`src/rtl/lcd_pkg.sv`:
```
// Shared constants and the arbiter state encoding for the LCD write path.
package lcd_pkg;

  localparam int unsigned LCD_NUM_REQ = 3;
  localparam int unsigned LCD_DATA_W  = 9;
  localparam int unsigned LCD_DC_BIT  = 8;

  typedef enum logic [1:0] {
    StIdle,
    StGrant,
    StWaitDone,
    StRelease
  } arb_state_e;

endpackage

```
`src/rtl/lcd_rr_pick.sv`:
```
// Combinational round-robin picker: first eligible requester after rr_last, wrapping.
module lcd_rr_pick #(
  parameter int unsigned NUM_REQ = 3,
  localparam int unsigned IDX_W  = (NUM_REQ > 1) ? $clog2(NUM_REQ) : 1
) (
  input  logic [NUM_REQ-1:0] eligible,
  input  logic [IDX_W-1:0]   rr_last,
  output logic [NUM_REQ-1:0] onehot,
  output logic [IDX_W-1:0]   idx,
  output logic               any
);

  int unsigned      cand;
  logic [IDX_W-1:0] cand_idx;

  always_comb begin
    onehot   = '0;
    idx      = '0;
    any      = 1'b0;
    cand     = 0;
    cand_idx = '0;
    for (int unsigned k = 1; k <= NUM_REQ; k++) begin
      cand     = (32'(rr_last) + k) % NUM_REQ;
      cand_idx = IDX_W'(cand);
      if (!any && eligible[cand_idx]) begin
        any              = 1'b1;
        idx              = cand_idx;
        onehot[cand_idx] = 1'b1;
      end
    end
  end

endmodule

```
`src/rtl/lcd_write_arbiter.sv`:
```
// Shares one lcd_write byte engine among NUM_REQ requesters with round-robin grant,
// optional locked bursts, per-owner done pulses and a completion watchdog.
module lcd_write_arbiter
  import lcd_pkg::*;
#(
  parameter int unsigned NUM_REQ   = LCD_NUM_REQ,
  parameter int unsigned DATA_W    = LCD_DATA_W,
  parameter int unsigned WD_CYCLES = 4096
) (
  input  logic                      sys_clk_50MHz,
  input  logic                      sys_rst_n,
  input  logic                      init_done,
  input  logic [NUM_REQ-1:0]        req,
  input  logic [NUM_REQ-1:0]        lock,
  input  logic [NUM_REQ-1:0]        wr_valid,
  input  logic [NUM_REQ*DATA_W-1:0] wr_data,
  output logic [NUM_REQ-1:0]        gnt,
  output logic [NUM_REQ-1:0]        req_done,
  output logic [DATA_W-1:0]         data,
  output logic                      en_write,
  input  logic                      wr_done,
  output logic                      err_drop,
  output logic                      err_timeout
);

  localparam int unsigned IDX_W = (NUM_REQ > 1) ? $clog2(NUM_REQ) : 1;
  localparam int unsigned WD_W  = (WD_CYCLES > 1) ? $clog2(WD_CYCLES) : 1;
  localparam logic [WD_W-1:0] WD_LAST = WD_W'((WD_CYCLES == 0) ? 0 : WD_CYCLES - 1);

  arb_state_e          state_q;
  logic [IDX_W-1:0]    owner_q, rr_last_q, pick_idx;
  logic [WD_W-1:0]     wd_q;
  logic [NUM_REQ-1:0]  eligible, pick_onehot, drop_mask;
  logic                pick_any, forced_release, wd_expire;
  logic [DATA_W-1:0]   owner_word;

  lcd_rr_pick #(
    .NUM_REQ(NUM_REQ)
  ) u_pick (
    .eligible(eligible),
    .rr_last (rr_last_q),
    .onehot  (pick_onehot),
    .idx     (pick_idx),
    .any     (pick_any)
  );

  always_comb begin
    eligible       = init_done ? req : {{(NUM_REQ-1){1'b0}}, req[0]};
    owner_word     = wr_data[owner_q*DATA_W +: DATA_W];
    // Once init drops, a non-init owner must not keep the bus via lock.
    forced_release = !init_done && (owner_q != '0);
    wd_expire      = (WD_CYCLES != 0) && (wd_q == WD_LAST);
    // Only the owner, while waiting for its next word, may present data.
    drop_mask      = (state_q == StGrant) ? ~gnt : '1;
  end

  always_ff @(posedge sys_clk_50MHz or negedge sys_rst_n) begin
    if (!sys_rst_n) begin
      state_q     <= StIdle;
      owner_q     <= '0;
      rr_last_q   <= IDX_W'(NUM_REQ - 1);
      wd_q        <= '0;
      gnt         <= '0;
      req_done    <= '0;
      data        <= '0;
      en_write    <= 1'b0;
      err_drop    <= 1'b0;
      err_timeout <= 1'b0;
    end else begin
      req_done <= '0;
      en_write <= 1'b0;
      if (|(wr_valid & drop_mask)) err_drop <= 1'b1;

      unique case (state_q)
        StIdle: begin
          if (pick_any) begin
            gnt       <= pick_onehot;
            owner_q   <= pick_idx;
            rr_last_q <= pick_idx;
            state_q   <= StGrant;
          end
        end
        StGrant: begin
          if (wr_valid[owner_q]) begin
            data     <= owner_word;
            en_write <= 1'b1;
            wd_q     <= '0;
            state_q  <= StWaitDone;
          end else if (!req[owner_q] || forced_release) begin
            gnt     <= '0;
            state_q <= StRelease;
          end
        end
        StWaitDone: begin
          // Completion takes priority over a simultaneous watchdog expiry.
          if (wr_done) begin
            req_done[owner_q] <= 1'b1;
            if (lock[owner_q] && req[owner_q] && !forced_release) begin
              state_q <= StGrant;
            end else begin
              gnt     <= '0;
              state_q <= StRelease;
            end
          end else if (wd_expire) begin
            err_timeout <= 1'b1;
            gnt         <= '0;
            state_q     <= StRelease;
          end else begin
            wd_q <= wd_q + WD_W'(1);
          end
        end
        StRelease: state_q <= StIdle;
        default:   state_q <= StIdle;
      endcase
    end
  end

endmodule
```
`config.mk`:
```
export PLATFORM = ihp-sg13g2
export DESIGN_NAME = lcd_write_arbiter
export DESIGN_NICKNAME = d
export VERILOG_FILES = /design/src/rtl/lcd_pkg.sv /design/src/rtl/lcd_rr_pick.sv /design/src/rtl/lcd_write_arbiter.sv
export SDC_FILE = /design/constraint.sdc
export NUM_CORES = 1
export LEC_CHECK = 0
export BUFFER_PORTS_ARGS = -buffer_cell sg13g2_buf_2
export CORE_MARGIN = 30
export CORE_UTILIZATION = 54
export CTS_BUF_LIST = sg13g2_buf_8
export DETAILED_ROUTE_END_ITERATION = 10
export PLACE_DENSITY_LB_ADDON = 0.05
export SYNTH_ARGS = -nofsm -noshare
export SYNTH_HDL_FRONTEND = slang
export SYNTH_SLANG_ARGS = --single-unit
```
`constraint.sdc`:
```
create_clock -name sys_clk_50MHz -period 1.54 [get_ports sys_clk_50MHz]
set_input_delay 0.231 -clock sys_clk_50MHz [delete_from_list [all_inputs] [get_ports sys_clk_50MHz]]
set_output_delay 0.231 -clock sys_clk_50MHz [all_outputs]
set_load 0.05 [all_outputs]
```
==> results of run 1 <==
-- state kept, by name, indices dropped and copies added (netlist names) --
| register | flops |
|---|---|
| wd_q | 12 |
| data | 9 |
| gnt | 3 |
| req_done | 3 |
| owner_q | 2 |
| state_q | 2 |
| en_write | 1 |
| err_drop | 1 |
| err_timeout | 1 |
| rr_last_q | 1 |
-- cell families (layout without fill, tap and decap cells) --
group | Yosys count | after routing | share of synthesized area
AND/OR/NAND/NOR | 76 | 76 | 0.190
AO/OA/AOI/OAI | 68 | 68 | 0.201
flip-flops | 35 | 35 | 0.501
buffers and inverters | 18 | 95 | 0.0440
multiplexers | 12 | 12 | 0.0636
-- per-layer routing --
metal / vias up / track usage / part of all wire
Metal1: 914 / - / -
Metal5: - / 0 / 0
Metal2: 751 / 0.135 / 0.55
Metal3: 28 / 0.0839 / 0.43
Metal4: 0 / 0.00163 / 0.022
-- final timing paths --
check,startpoint,end,slack [ns],cells past startpoint
worst min-delay path,wr_valid[1],err_drop$_DFFE_PN0P_,0.28,3
min in group asynchronous,sys_rst_n,rr_last_q[1]$_DFFE_PN1P_,0.30,1
worst max-delay path,wd_q[0]$_DFFE_PN0P_,wd_q[2]$_DFFE_PN0P_,0.10,7
worst min register to register,err_timeout$_DFFE_PN0P_,err_timeout$_DFFE_PN0P_,0.29,1
worst max register to register,wd_q[0]$_DFFE_PN0P_,wd_q[2]$_DFFE_PN0P_,0.10,7
max in group asynchronous,sys_rst_n,data[7]$_DFFE_PN0P_,0.95,2
-- cells in the final DEF, fill, tap and decap left out --
cell,synthesis,layout
mux2_1,12,12
a21o_1,9,9
inv_1,8,13
and4_2,1,1
buf_8,2,9
o21ai_1,23,23
and2_1,5,5
nor2b_2,2,2
nand4_1,4,4
a22oi_1,13,13
or2_1,1,1
a21oi_1,20,20
dfrbpq_1,35,35
buf_1,6,15
a21oi_2,2,2
nor2_1,25,25
nor2_2,1,1
nand3b_1,2,2
nand2_1,19,19
a21o_2,1,1
nand2b_1,4,4
nor3_1,2,2
nand3_1,2,2
inv_2,1,1
buf_2,1,57
and3_1,2,2
nor4_1,1,1
nor2b_1,5,5
-- critical path, delay by kind of cell (launching register included) --
kind,cells,cell delay (ns)
compound gates,3,0.29
flops,1,0.25
buf+inv,1,0.16
simple gates,3,0.60
-- power groups by stage --
stage	combinational (mW)	clock, mW	sequential [mW]
floorplan	0.667	0	1.93
global placement	1.20	0	1.70
detailed placement	1.21	0	1.70
CTS	1.21	0.706	1.69
global route	1.30	0.742	1.71
finish	1.20	0.694	1.69
-- stage by stage --
stage / setup slack (ns) / hold WS [ns] / area [um^2] / utilization
floorplan: 0.382 / 0.269 / 3420 / -
global placement: 0.172 / 0.275 / 3950 / 0.659
detailed placement: 0.139 / 0.286 / 3950 / 0.659
CTS: 0.116 / 0.263 / 4190 / 0.699
global route: 0.0161 / 0.276 / 4190 / 0.699
finish: 0.101 / 0.279 / 4190 / 0.699
-- layout make-up --
cell class | instances | area, um^2 | share of cell area
sequential | 35 | 1710 | 0.409
multi-input combinational | 156 | 1560 | 0.372
timing repair buffer | 72 | 626 | 0.149
clock buffer | 9 | 212 | 0.0507
inverter | 9 | 50.8 | 0.0121
clock inverter | 5 | 27.2 | 0.00650
==> impl_metrics.csv, run 1 <==
group,metric,value,unit
run_status,run_status,"complete, no violations",
timing,drv_fanout,0,
cts,clockBufferDepth,2,
worst_setup_path,path_class,"register to register",
layout,fin_cells,286,
cts,cts_tree,"built",
grt,grt_pass1_vias,1764,
pwr,switching_power,1.14,mW
place,place_congestion,0.535,
cts,clk_pin_slew_worst_paths,0.03,ns
synthesis,synthFlopType,"dfrbpq_1",
worst_setup_path,crit_chain,"and3_1, and4_2, a21o_2, nor2b_2, buf_1, o21ai_1, o21ai_1",
timing,slew_headroom,0.889,
pwr,clock_power_share,0.193,
cts,ctsHtreeMaxLevel,3,
layout,antenna_cells,0,
timing,fin_skew,0.00427,ns
cts,cts_resized,0,
timing,period_minus_slack,1.44,ns
layout,fillers,295,
synthesis,yosysMostFrequentCell,"dfrbpq_1",
worst_setup_path,cp_slowest_cell,"dfrbpq_1",
floorplan,num_tap_cells,0,
synthesis,netlist_area,3420,um^2
routing,wl_per_cell,26.5,um
timing,fin_setup_tns,0,ns
synthesis,synth.area.top_cells,"dfrbpq_1, mux2_1, o21ai_1, a21oi_1, nor2_1",
timing,fmax,0.695,GHz
routing,detail_route.vias_per_cell,5.92,
routing,drtAntennaViolNets,0,
job,drv_cap,0,
layout,drive_above_1_share,0.259,
pwr,cellPowerDensity,857,nW/um^2
grt,antenna_found_initial,0,
floorplan,rows,20,
grt,grt_max_degree,9,
routing,wl_metal3,3230,um
worst_setup_path,cp-end-kind,"register",
place,dp.final_hpwl,6180,um
worst_setup_path,crit_top_cell,"o21ai_1",
floorplan,die_h,140,um
pwr,seqPwrFrac,0.472,
routing,dr_total_vias,1693,
routing,wl_metal4,166,um
timing,rsz0062_at_grt,"false",
min_path,min_path_type,"input port to register",
timing,hold_viol_final,0,
cts,cts_root_buffer,"buf_8",
synthesis,netlist_top_cells_count,"dfrbpq_1, nor2_1, o21ai_1",
floorplan,dieArea,19500,um^2
cts,clock_latency,0.17,ns
pwr,p_sw_frac,0.317,
routing,dr.pass1.iters,4,
timing,tightest_slew,0.277,ns
synthesis,avgSynthCellArea,16.4,um^2
grt,grt_pass1_wl,11500,um
cts,clock-sinks,35,
synthesis,syn_inst,209,
routing,drcViolationCount,0,
pwr,leakage,138,nW
floorplan,io_pins,58,
synthesis,yosys_warnings,1,
grt,grt.overflow.total,0,
worst_setup_path,cp_data_required_time,1.58,ns
synthesis,ys_seq_area_frac,0.501,
pwr,peakVddDrop,8050,uV
cts,numCtsBuffers,9,
timing,setup_viol,0,
synthesis,synth_seq_cells,35,
worst_setup_path,start_kind,"register",
routing,wl_metal2,4190,um
timing,timing.final.max_slew_violations,0,
synthesis,synth_nets,249,
worst_setup_path,cpPeakStageDelay,0.25,ns
grt,grt_usage,0.0535,
routing,wl,7590,um
pwr,report.power.total,3.59,mW
worst_setup_path,cp_max_fo,7,
synthesis,synth_top_area_frac,0.501,
floorplan,dieWidth,140,um
worst_setup_path,worst_ep_arrival_time,1.47,ns
synthesis,synth_top_cell_by_area,"dfrbpq_1",
layout,area_growth,22.4,%
cts,postCtsSetupBuffers,0,
routing,drtIter0Drc,71,
synthesis,ys_types,28,
pwr,p_int,2.45,mW
timing,min_period_over_period,0.934,
pwr,power_frac_comb,0.335,
place,dpl.cell_count,272,
place,portBuffers,57,
layout,nets,323,
floorplan,placeableCoreArea,5990,um^2
floorplan,initial_core_util,0.572,
cts,cts_hold_buf,0,
Power figures use the tool's default switching activity.
==> run 2, diff against run 1 <==
- CTS_BUF_LIST: sg13g2_buf_8 -> sg13g2_buf_4 sg13g2_buf_8
- RECOVER_POWER: default -> 100
==> run 2 against run 1 <==
Compared with the run above:
- via count up 0.30%
- die area is the same
- first-iteration DRC count fell by 48%
- sequential power barely moved
- utilization shrank 1.9 points
- routed wire length is 0.98% lower
- count of clock-buffer cells in the layout is the same
- total power down 8.4%
- fmax down 0.25%
- largest power group unchanged
- global-route usage decreased by 0.071 points
- sequential share of layout area is 1.2 points higher
- setup slack worse by 0.0036 ns
- critical endpoint unchanged
==> impl_metrics.csv, run 2 (synthesis results as in run 1) <==
group,metric,value,unit
routing,drcViolationCount,0,
floorplan,dieWidth,140,um
pwr,leakage,139,nW
cts,numCtsBuffers,9,
grt,grt_usage,0.0528,
pwr,report.power.total,3.29,mW
layout,final_cell_mix,"buf_2, dfrbpq_1, buf_1, nor2_1, o21ai_1",
timing,min_period_over_period,0.937,
layout,largestRegisters,"wd_q (12), data (9)",
place,portBuffers,57,
worst_setup_path,r2r_slack,0.1,ns
job,drv_cap,0,
grt,grt_pass1_wl,11400,um
routing,dr.pass1.iters,4,
worst_setup_path,start_kind,"register",
layout,regMostFlops,"wd_q",
place,dp.final_hpwl,6180,um
worst_setup_path,cp-end-kind,"register",
cts,clock-sinks,35,
place,place_congestion,0.535,
timing,slew_headroom,0.892,
pwr,cellPowerDensity,807,nW/um^2
layout,largest_reg_flops,12,
cts,postCtsSetupBuffers,0,
worst_setup_path,cp_data_required_time,1.63,ns
timing,rsz0062_at_grt,"false",
worst_setup_path,crit_top_cell,"o21ai_1",
min_path,min_path_type,"input port to register",
cts,ctsHtreeMaxLevel,3,
timing,setup_viol,0,
routing,drtIter0Drc,37,
routing,drtAntennaViolNets,0,
floorplan,placeableCoreArea,5990,um^2
timing,period_minus_slack,1.44,ns
grt,grt_max_degree,9,
cts,clock_latency,0.22,ns
routing,wl_metal4,204,um
floorplan,io_pins,58,
timing,fin_setup_tns,0,ns
routing,wl_metal2,4090,um
grt,grt_pass1_vias,1763,
cts,clockBufferDepth,2,
timing,timing.final.max_slew_violations,0,
worst_setup_path,worst_ep_arrival_time,1.53,ns
layout,drive_above_1_share,0.192,
timing,drv_fanout,0,
cts,cts_resized,0,
timing,fin_skew,0.00582,ns
timing,hold_viol_final,0,
worst_setup_path,cp_max_fo,7,
timing,tightest_slew,0.271,ns
layout,fillers,315,
worst_setup_path,crit_chain,"and3_1, and4_2, a21o_2, nor2b_2, buf_1, o21ai_1, o21ai_1",
layout,antenna_cells,0,
floorplan,num_tap_cells,0,
floorplan,rows,20,
cts,cts_root_buffer,"buf_4",
routing,wl_per_cell,26.3,um
routing,wl,7510,um
cts,cts_hold_buf,0,
run_status,run_status,"complete, no violations",
cts,cts_tree,"built",
floorplan,die_h,140,um
worst_setup_path,path_class,"register to register",
routing,wl_metal3,3220,um
worst_setup_path,cp_slowest_cell,"dfrbpq_1",
routing,detail_route.vias_per_cell,5.94,
grt,antenna_found_initial,0,
routing,dr_total_vias,1698,
layout,area_growth,19.0,%
floorplan,dieArea,19500,um^2
grt,grt.overflow.total,0,
worst_setup_path,cpPeakStageDelay,0.25,ns
layout,nets,323,
pwr,peakVddDrop,9670,uV
timing,fmax,0.693,GHz
floorplan,initial_core_util,0.572,
layout,final_common_cell,"buf_2",
cts,clk_pin_slew_worst_paths,0.04,ns
[run 2: worst max-delay path, delay by kind of cell, from the launching register on]
| kind | cells | cell delay [ns] |
|---|---|---|
| and+or+nand+nor | 3 | 0.60 |
| AOI/OAI and AO/OA | 3 | 0.29 |
| DFF | 1 | 0.25 |
| buffers and inverters | 1 | 0.16 |
[run 2: where the power goes]
| part | switching [mW] | internal, mW |
|---|---|---|
| Clock | 0.212 | 0.224 |
| Combinational | 0.764 | 0.402 |
| Sequential | 0.112 | 1.57 |
[run 2: layout make-up]
cell class	instances	area (um^2)	share of cell area
Clock buffer	9	131	0.0321
Multi-Input combinational cell	156	1560	0.382
Clock inverter	5	27.2	0.00668
Inverter	9	50.8	0.0125
Timing Repair Buffer	72	591	0.145
Sequential cell	35	1710	0.421
[run 2: metrics by stage]
| step | worst slack (ns) | area, um^2 | hold slack [ns] | instances | utilization |
|---|---|---|---|---|---|
| 6_report | 0.0977 | 4070 | 0.216 | 286 | 0.680 |
| 5_1_grt | 0.00815 | 4070 | 0.215 | 286 | 0.680 |
| 4_1_cts | 0.110 | 4110 | 0.205 | 286 | 0.686 |
| 3_5_place_dp | 0.139 | 3950 | 0.286 | 272 | 0.659 |
| 3_3_place_gp | 0.172 | 3950 | 0.275 | 272 | 0.659 |
| 2_1_floorplan | 0.382 | 3420 | 0.269 | 209 | - |
[run 2: layer usage]
metal   vias to the layer above  part of all wire  global-route usage
Metal1                      914                 -                   -
Metal2                      749              0.54               0.132
Metal3                       35              0.43              0.0832
Metal4                        0             0.027             0.00163
Metal5                        -                 0                   0
[run 2: worst paths after layout]
check                      cells after the start                    start                       end
setup / recovery                               7      wd_q[0]$_DFFE_PN0P_       wd_q[2]$_DFFE_PN0P_
hold / removal                                 3              wr_valid[2]      err_drop$_DFFE_PN0P_
setup reg to reg                               7      wd_q[0]$_DFFE_PN0P_       wd_q[2]$_DFFE_PN0P_
hold reg to reg                                1  err_timeout$_DFFE_PN0P_   err_timeout$_DFFE_PN0P_
max in group asynchronous                      2                sys_rst_n       data[7]$_DFFE_PN0P_
min in group asynchronous                      1                sys_rst_n  rr_last_q[1]$_DFFE_PN1P_
==> run 3, diff against run 2 <==
- GPL_TIMING_DRIVEN: default -> 0
==> run 3 against run 2 <==
Compared with the run above:
- final cell count grew 2.8%
- fmax shrank 0.92%
- first-iteration DRC count grew to 2.5 times the previous value
- critical path depth grew 1
- total power grew 2.5%
- non-clock buffer count grew 8
- global-route usage grew 0.29 points
- combinational power grew 8%
- routed wire length grew 4.9%
- largest cell class unchanged
- sequential share of layout area shrank 0.81 points
- critical endpoint is now wd_q[9]$_DFFE_PN0P_
- die area is the same
- largest power group unchanged
- via count grew 4.4%
==> impl_metrics.csv, run 3 (synthesis results as in run 1) <==
group,metric,value,unit
run_status,run_status,"complete, no violations",
worst_setup_path,worst_ep_arrival_time,1.55,ns
timing,hold_ws,0.210,ns
cts,ctsHtreeMaxLevel,3,
floorplan,dieWidth,140,um
routing,drtIter0Drc,94,
timing,hold_viol_final,0,
floorplan,dieArea,19500,um^2
pwr,report.power.total,3.37,mW
grt,grtUsagemetal3,0.0832,
layout,largestRegisters,"wd_q (12), data (9)",
grt,grt_max_degree,9,
cts,clock-sinks,35,
worst_setup_path,crit_top_cell,"o21ai_1",
layout,regMostFlops,"wd_q",
layout,drive_above_1_share,0.204,
layout,fillers,319,
pwr,power_frac_comb,0.375,
layout,nets,331,
routing,wl,7880,um
layout,antenna_cells,0,
worst_setup_path,path_class,"register to register",
pwr,p_sw_frac,0.332,
cts,clockBufferDepth,2,
worst_setup_path,cp_max_fo,8,
routing,detail_route.vias_per_cell,6.03,
cts,cts_tree,"built",
cts,cts_root_buffer,"buf_4",
worst_setup_path,crit_chain,"and3_1, and4_2, a21o_2, nor2b_2, buf_8, buf_2, o21ai_1, o21ai_1",
timing,rsz0062_at_grt,"false",
floorplan,placeableCoreArea,5990,um^2
layout,final_cell_mix,"buf_2, buf_1, dfrbpq_1, nor2_1, o21ai_1",
routing,wl_per_cell,26.8,um
worst_setup_path,cp_data_required_time,1.63,ns
place,dp.final_hpwl,6410,um
worst_setup_path,cp-end-kind,"register",
job,drv_cap,0,
layout,final_common_cell,"buf_2",
pwr,seqPwrFrac,0.495,
timing,fin_setup_tns,0,ns
min_path,min_path_type,"input port to register",
worst_setup_path,start_kind,"register",
grt,metal4_usage,0,
timing,min_period_over_period,0.945,
pwr,p_int,2.25,mW
pwr,switching_power,1.12,mW
grt,busiest_layer,"Metal2",
routing,dr_total_vias,1772,
timing,drv_fanout,0,
pwr,leakage,132,nW
timing,timing.final.max_slew_violations,0,
worst_setup_path,crit_buf_inv,2,
cts,clock_latency,0.23,ns
floorplan,initial_core_util,0.572,
cts,clk_pin_slew_worst_paths,0.04,ns
routing,drcViolationCount,0,
grt,antenna_found_initial,0,
timing,slew_headroom,0.900,
floorplan,num_tap_cells,0,
place,portBuffers,57,
worst_setup_path,cpPeakStageDelay,0.24,ns
pwr,cellPowerDensity,812,nW/um^2
pwr,clock_power_share,0.130,
floorplan,io_pins,58,
cts,numCtsBuffers,9,
place,place_congestion,0.535,
grt,grt_pass1_wl,11900,um
floorplan,die_h,140,um
cts,cts_hold_buf,0,
floorplan,rows,20,
worst_setup_path,cp_top_family,"simple AND/OR/NAND/NOR gates",
grt,metal2_usage,0.147,
grt,grt_pass1_vias,1782,
worst_setup_path,r2r-start,"wd_q[0]$_DFFE_PN0P_",
min_path,hold_start,"wr_valid[2]",
pwr,peakVddDrop,5520,uV
layout,largest_reg_flops,12,
routing,drtAntennaViolNets,0,
grt,grt.overflow.total,0,
worst_setup_path,cp_slowest_cell,"dfrbpq_1",
timing,fmax,0.687,GHz
layout,area_growth,21.3,%
routing,dr.pass1.iters,4,
grt,grt_usage,0.0557,
timing,fin_skew,0.00401,ns
worst_setup_path,crit_path_start,"wd_q[0]$_DFFE_PN0P_",
timing,period_minus_slack,1.46,ns
layout,fin_util,0.693,
timing,setup_viol,0,
timing,tightest_slew,0.251,ns
## run 3: final cells by class
cell class | count | area [um^2] | area share
Timing Repair Buffer | 71 | 590 | 0.142
Clock buffer | 9 | 131 | 0.0315
Clock inverter | 5 | 27.2 | 0.00656
Sequential cell | 35 | 1710 | 0.413
Multi-Input combinational cell | 156 | 1550 | 0.375
Buffer | 9 | 83.5 | 0.0201
Inverter | 9 | 50.8 | 0.0122
## run 3: timing repair
item,CTS,global route
setup buffers,0,0
resized for setup,0,3
setup endpoints to repair,0,9
## run 3: final timing paths
check / end / slack [ns] / depth (start not counted)
min in group asynchronous: wd_q[2]$_DFFE_PN0P_ / 0.34 / 2
max in group asynchronous: wd_q[5]$_DFFE_PN0P_ / 0.61 / 4
worst min register to register: err_timeout$_DFFE_PN0P_ / 0.28 / 1
worst max register to register: wd_q[9]$_DFFE_PN0P_ / 0.08 / 8
worst max-delay path: wd_q[9]$_DFFE_PN0P_ / 0.08 / 8
worst min-delay path: err_drop$_DFFE_PN0P_ / 0.21 / 3
## run 3: worst min-delay path: stages
cell	delay, ns
buf_2	0.06
a22oi_1	0.06
nand2_1	0.03
## run 3: power groups by stage
stage / clock network, mW / logic (mW) / registers (mW)
after CTS: 0.450 / 1.32 / 1.67
after global placement: 0 / 1.26 / 1.68
after global routing: 0.488 / 1.37 / 1.69
after floorplan: 0 / 0.667 / 1.93
after detailed placement: 0 / 1.32 / 1.68
final: 0.438 / 1.26 / 1.67
## run 3: stage by stage
| stage | instance area, um^2 | cells | worst slack [ns] |
|---|---|---|---|
| 2_1_floorplan | 3420 | 209 | 0.382 |
| 3_3_place_gp | 3940 | 266 | 0.256 |
| 3_5_place_dp | 4040 | 280 | 0.0382 |
| 4_1_cts | 4200 | 294 | 0.00626 |
| 5_1_grt | 4150 | 294 | 0.0116 |
| 6_report | 4150 | 294 | 0.0843 |
## run 3: routing by layer
layer	part of all wire	vias up	wire length, um
Metal2	0.55	804	4360
Metal5	0	-	0
Metal4	0.029	0	230
Metal3	0.42	38	3300
Metal1	-	930	-
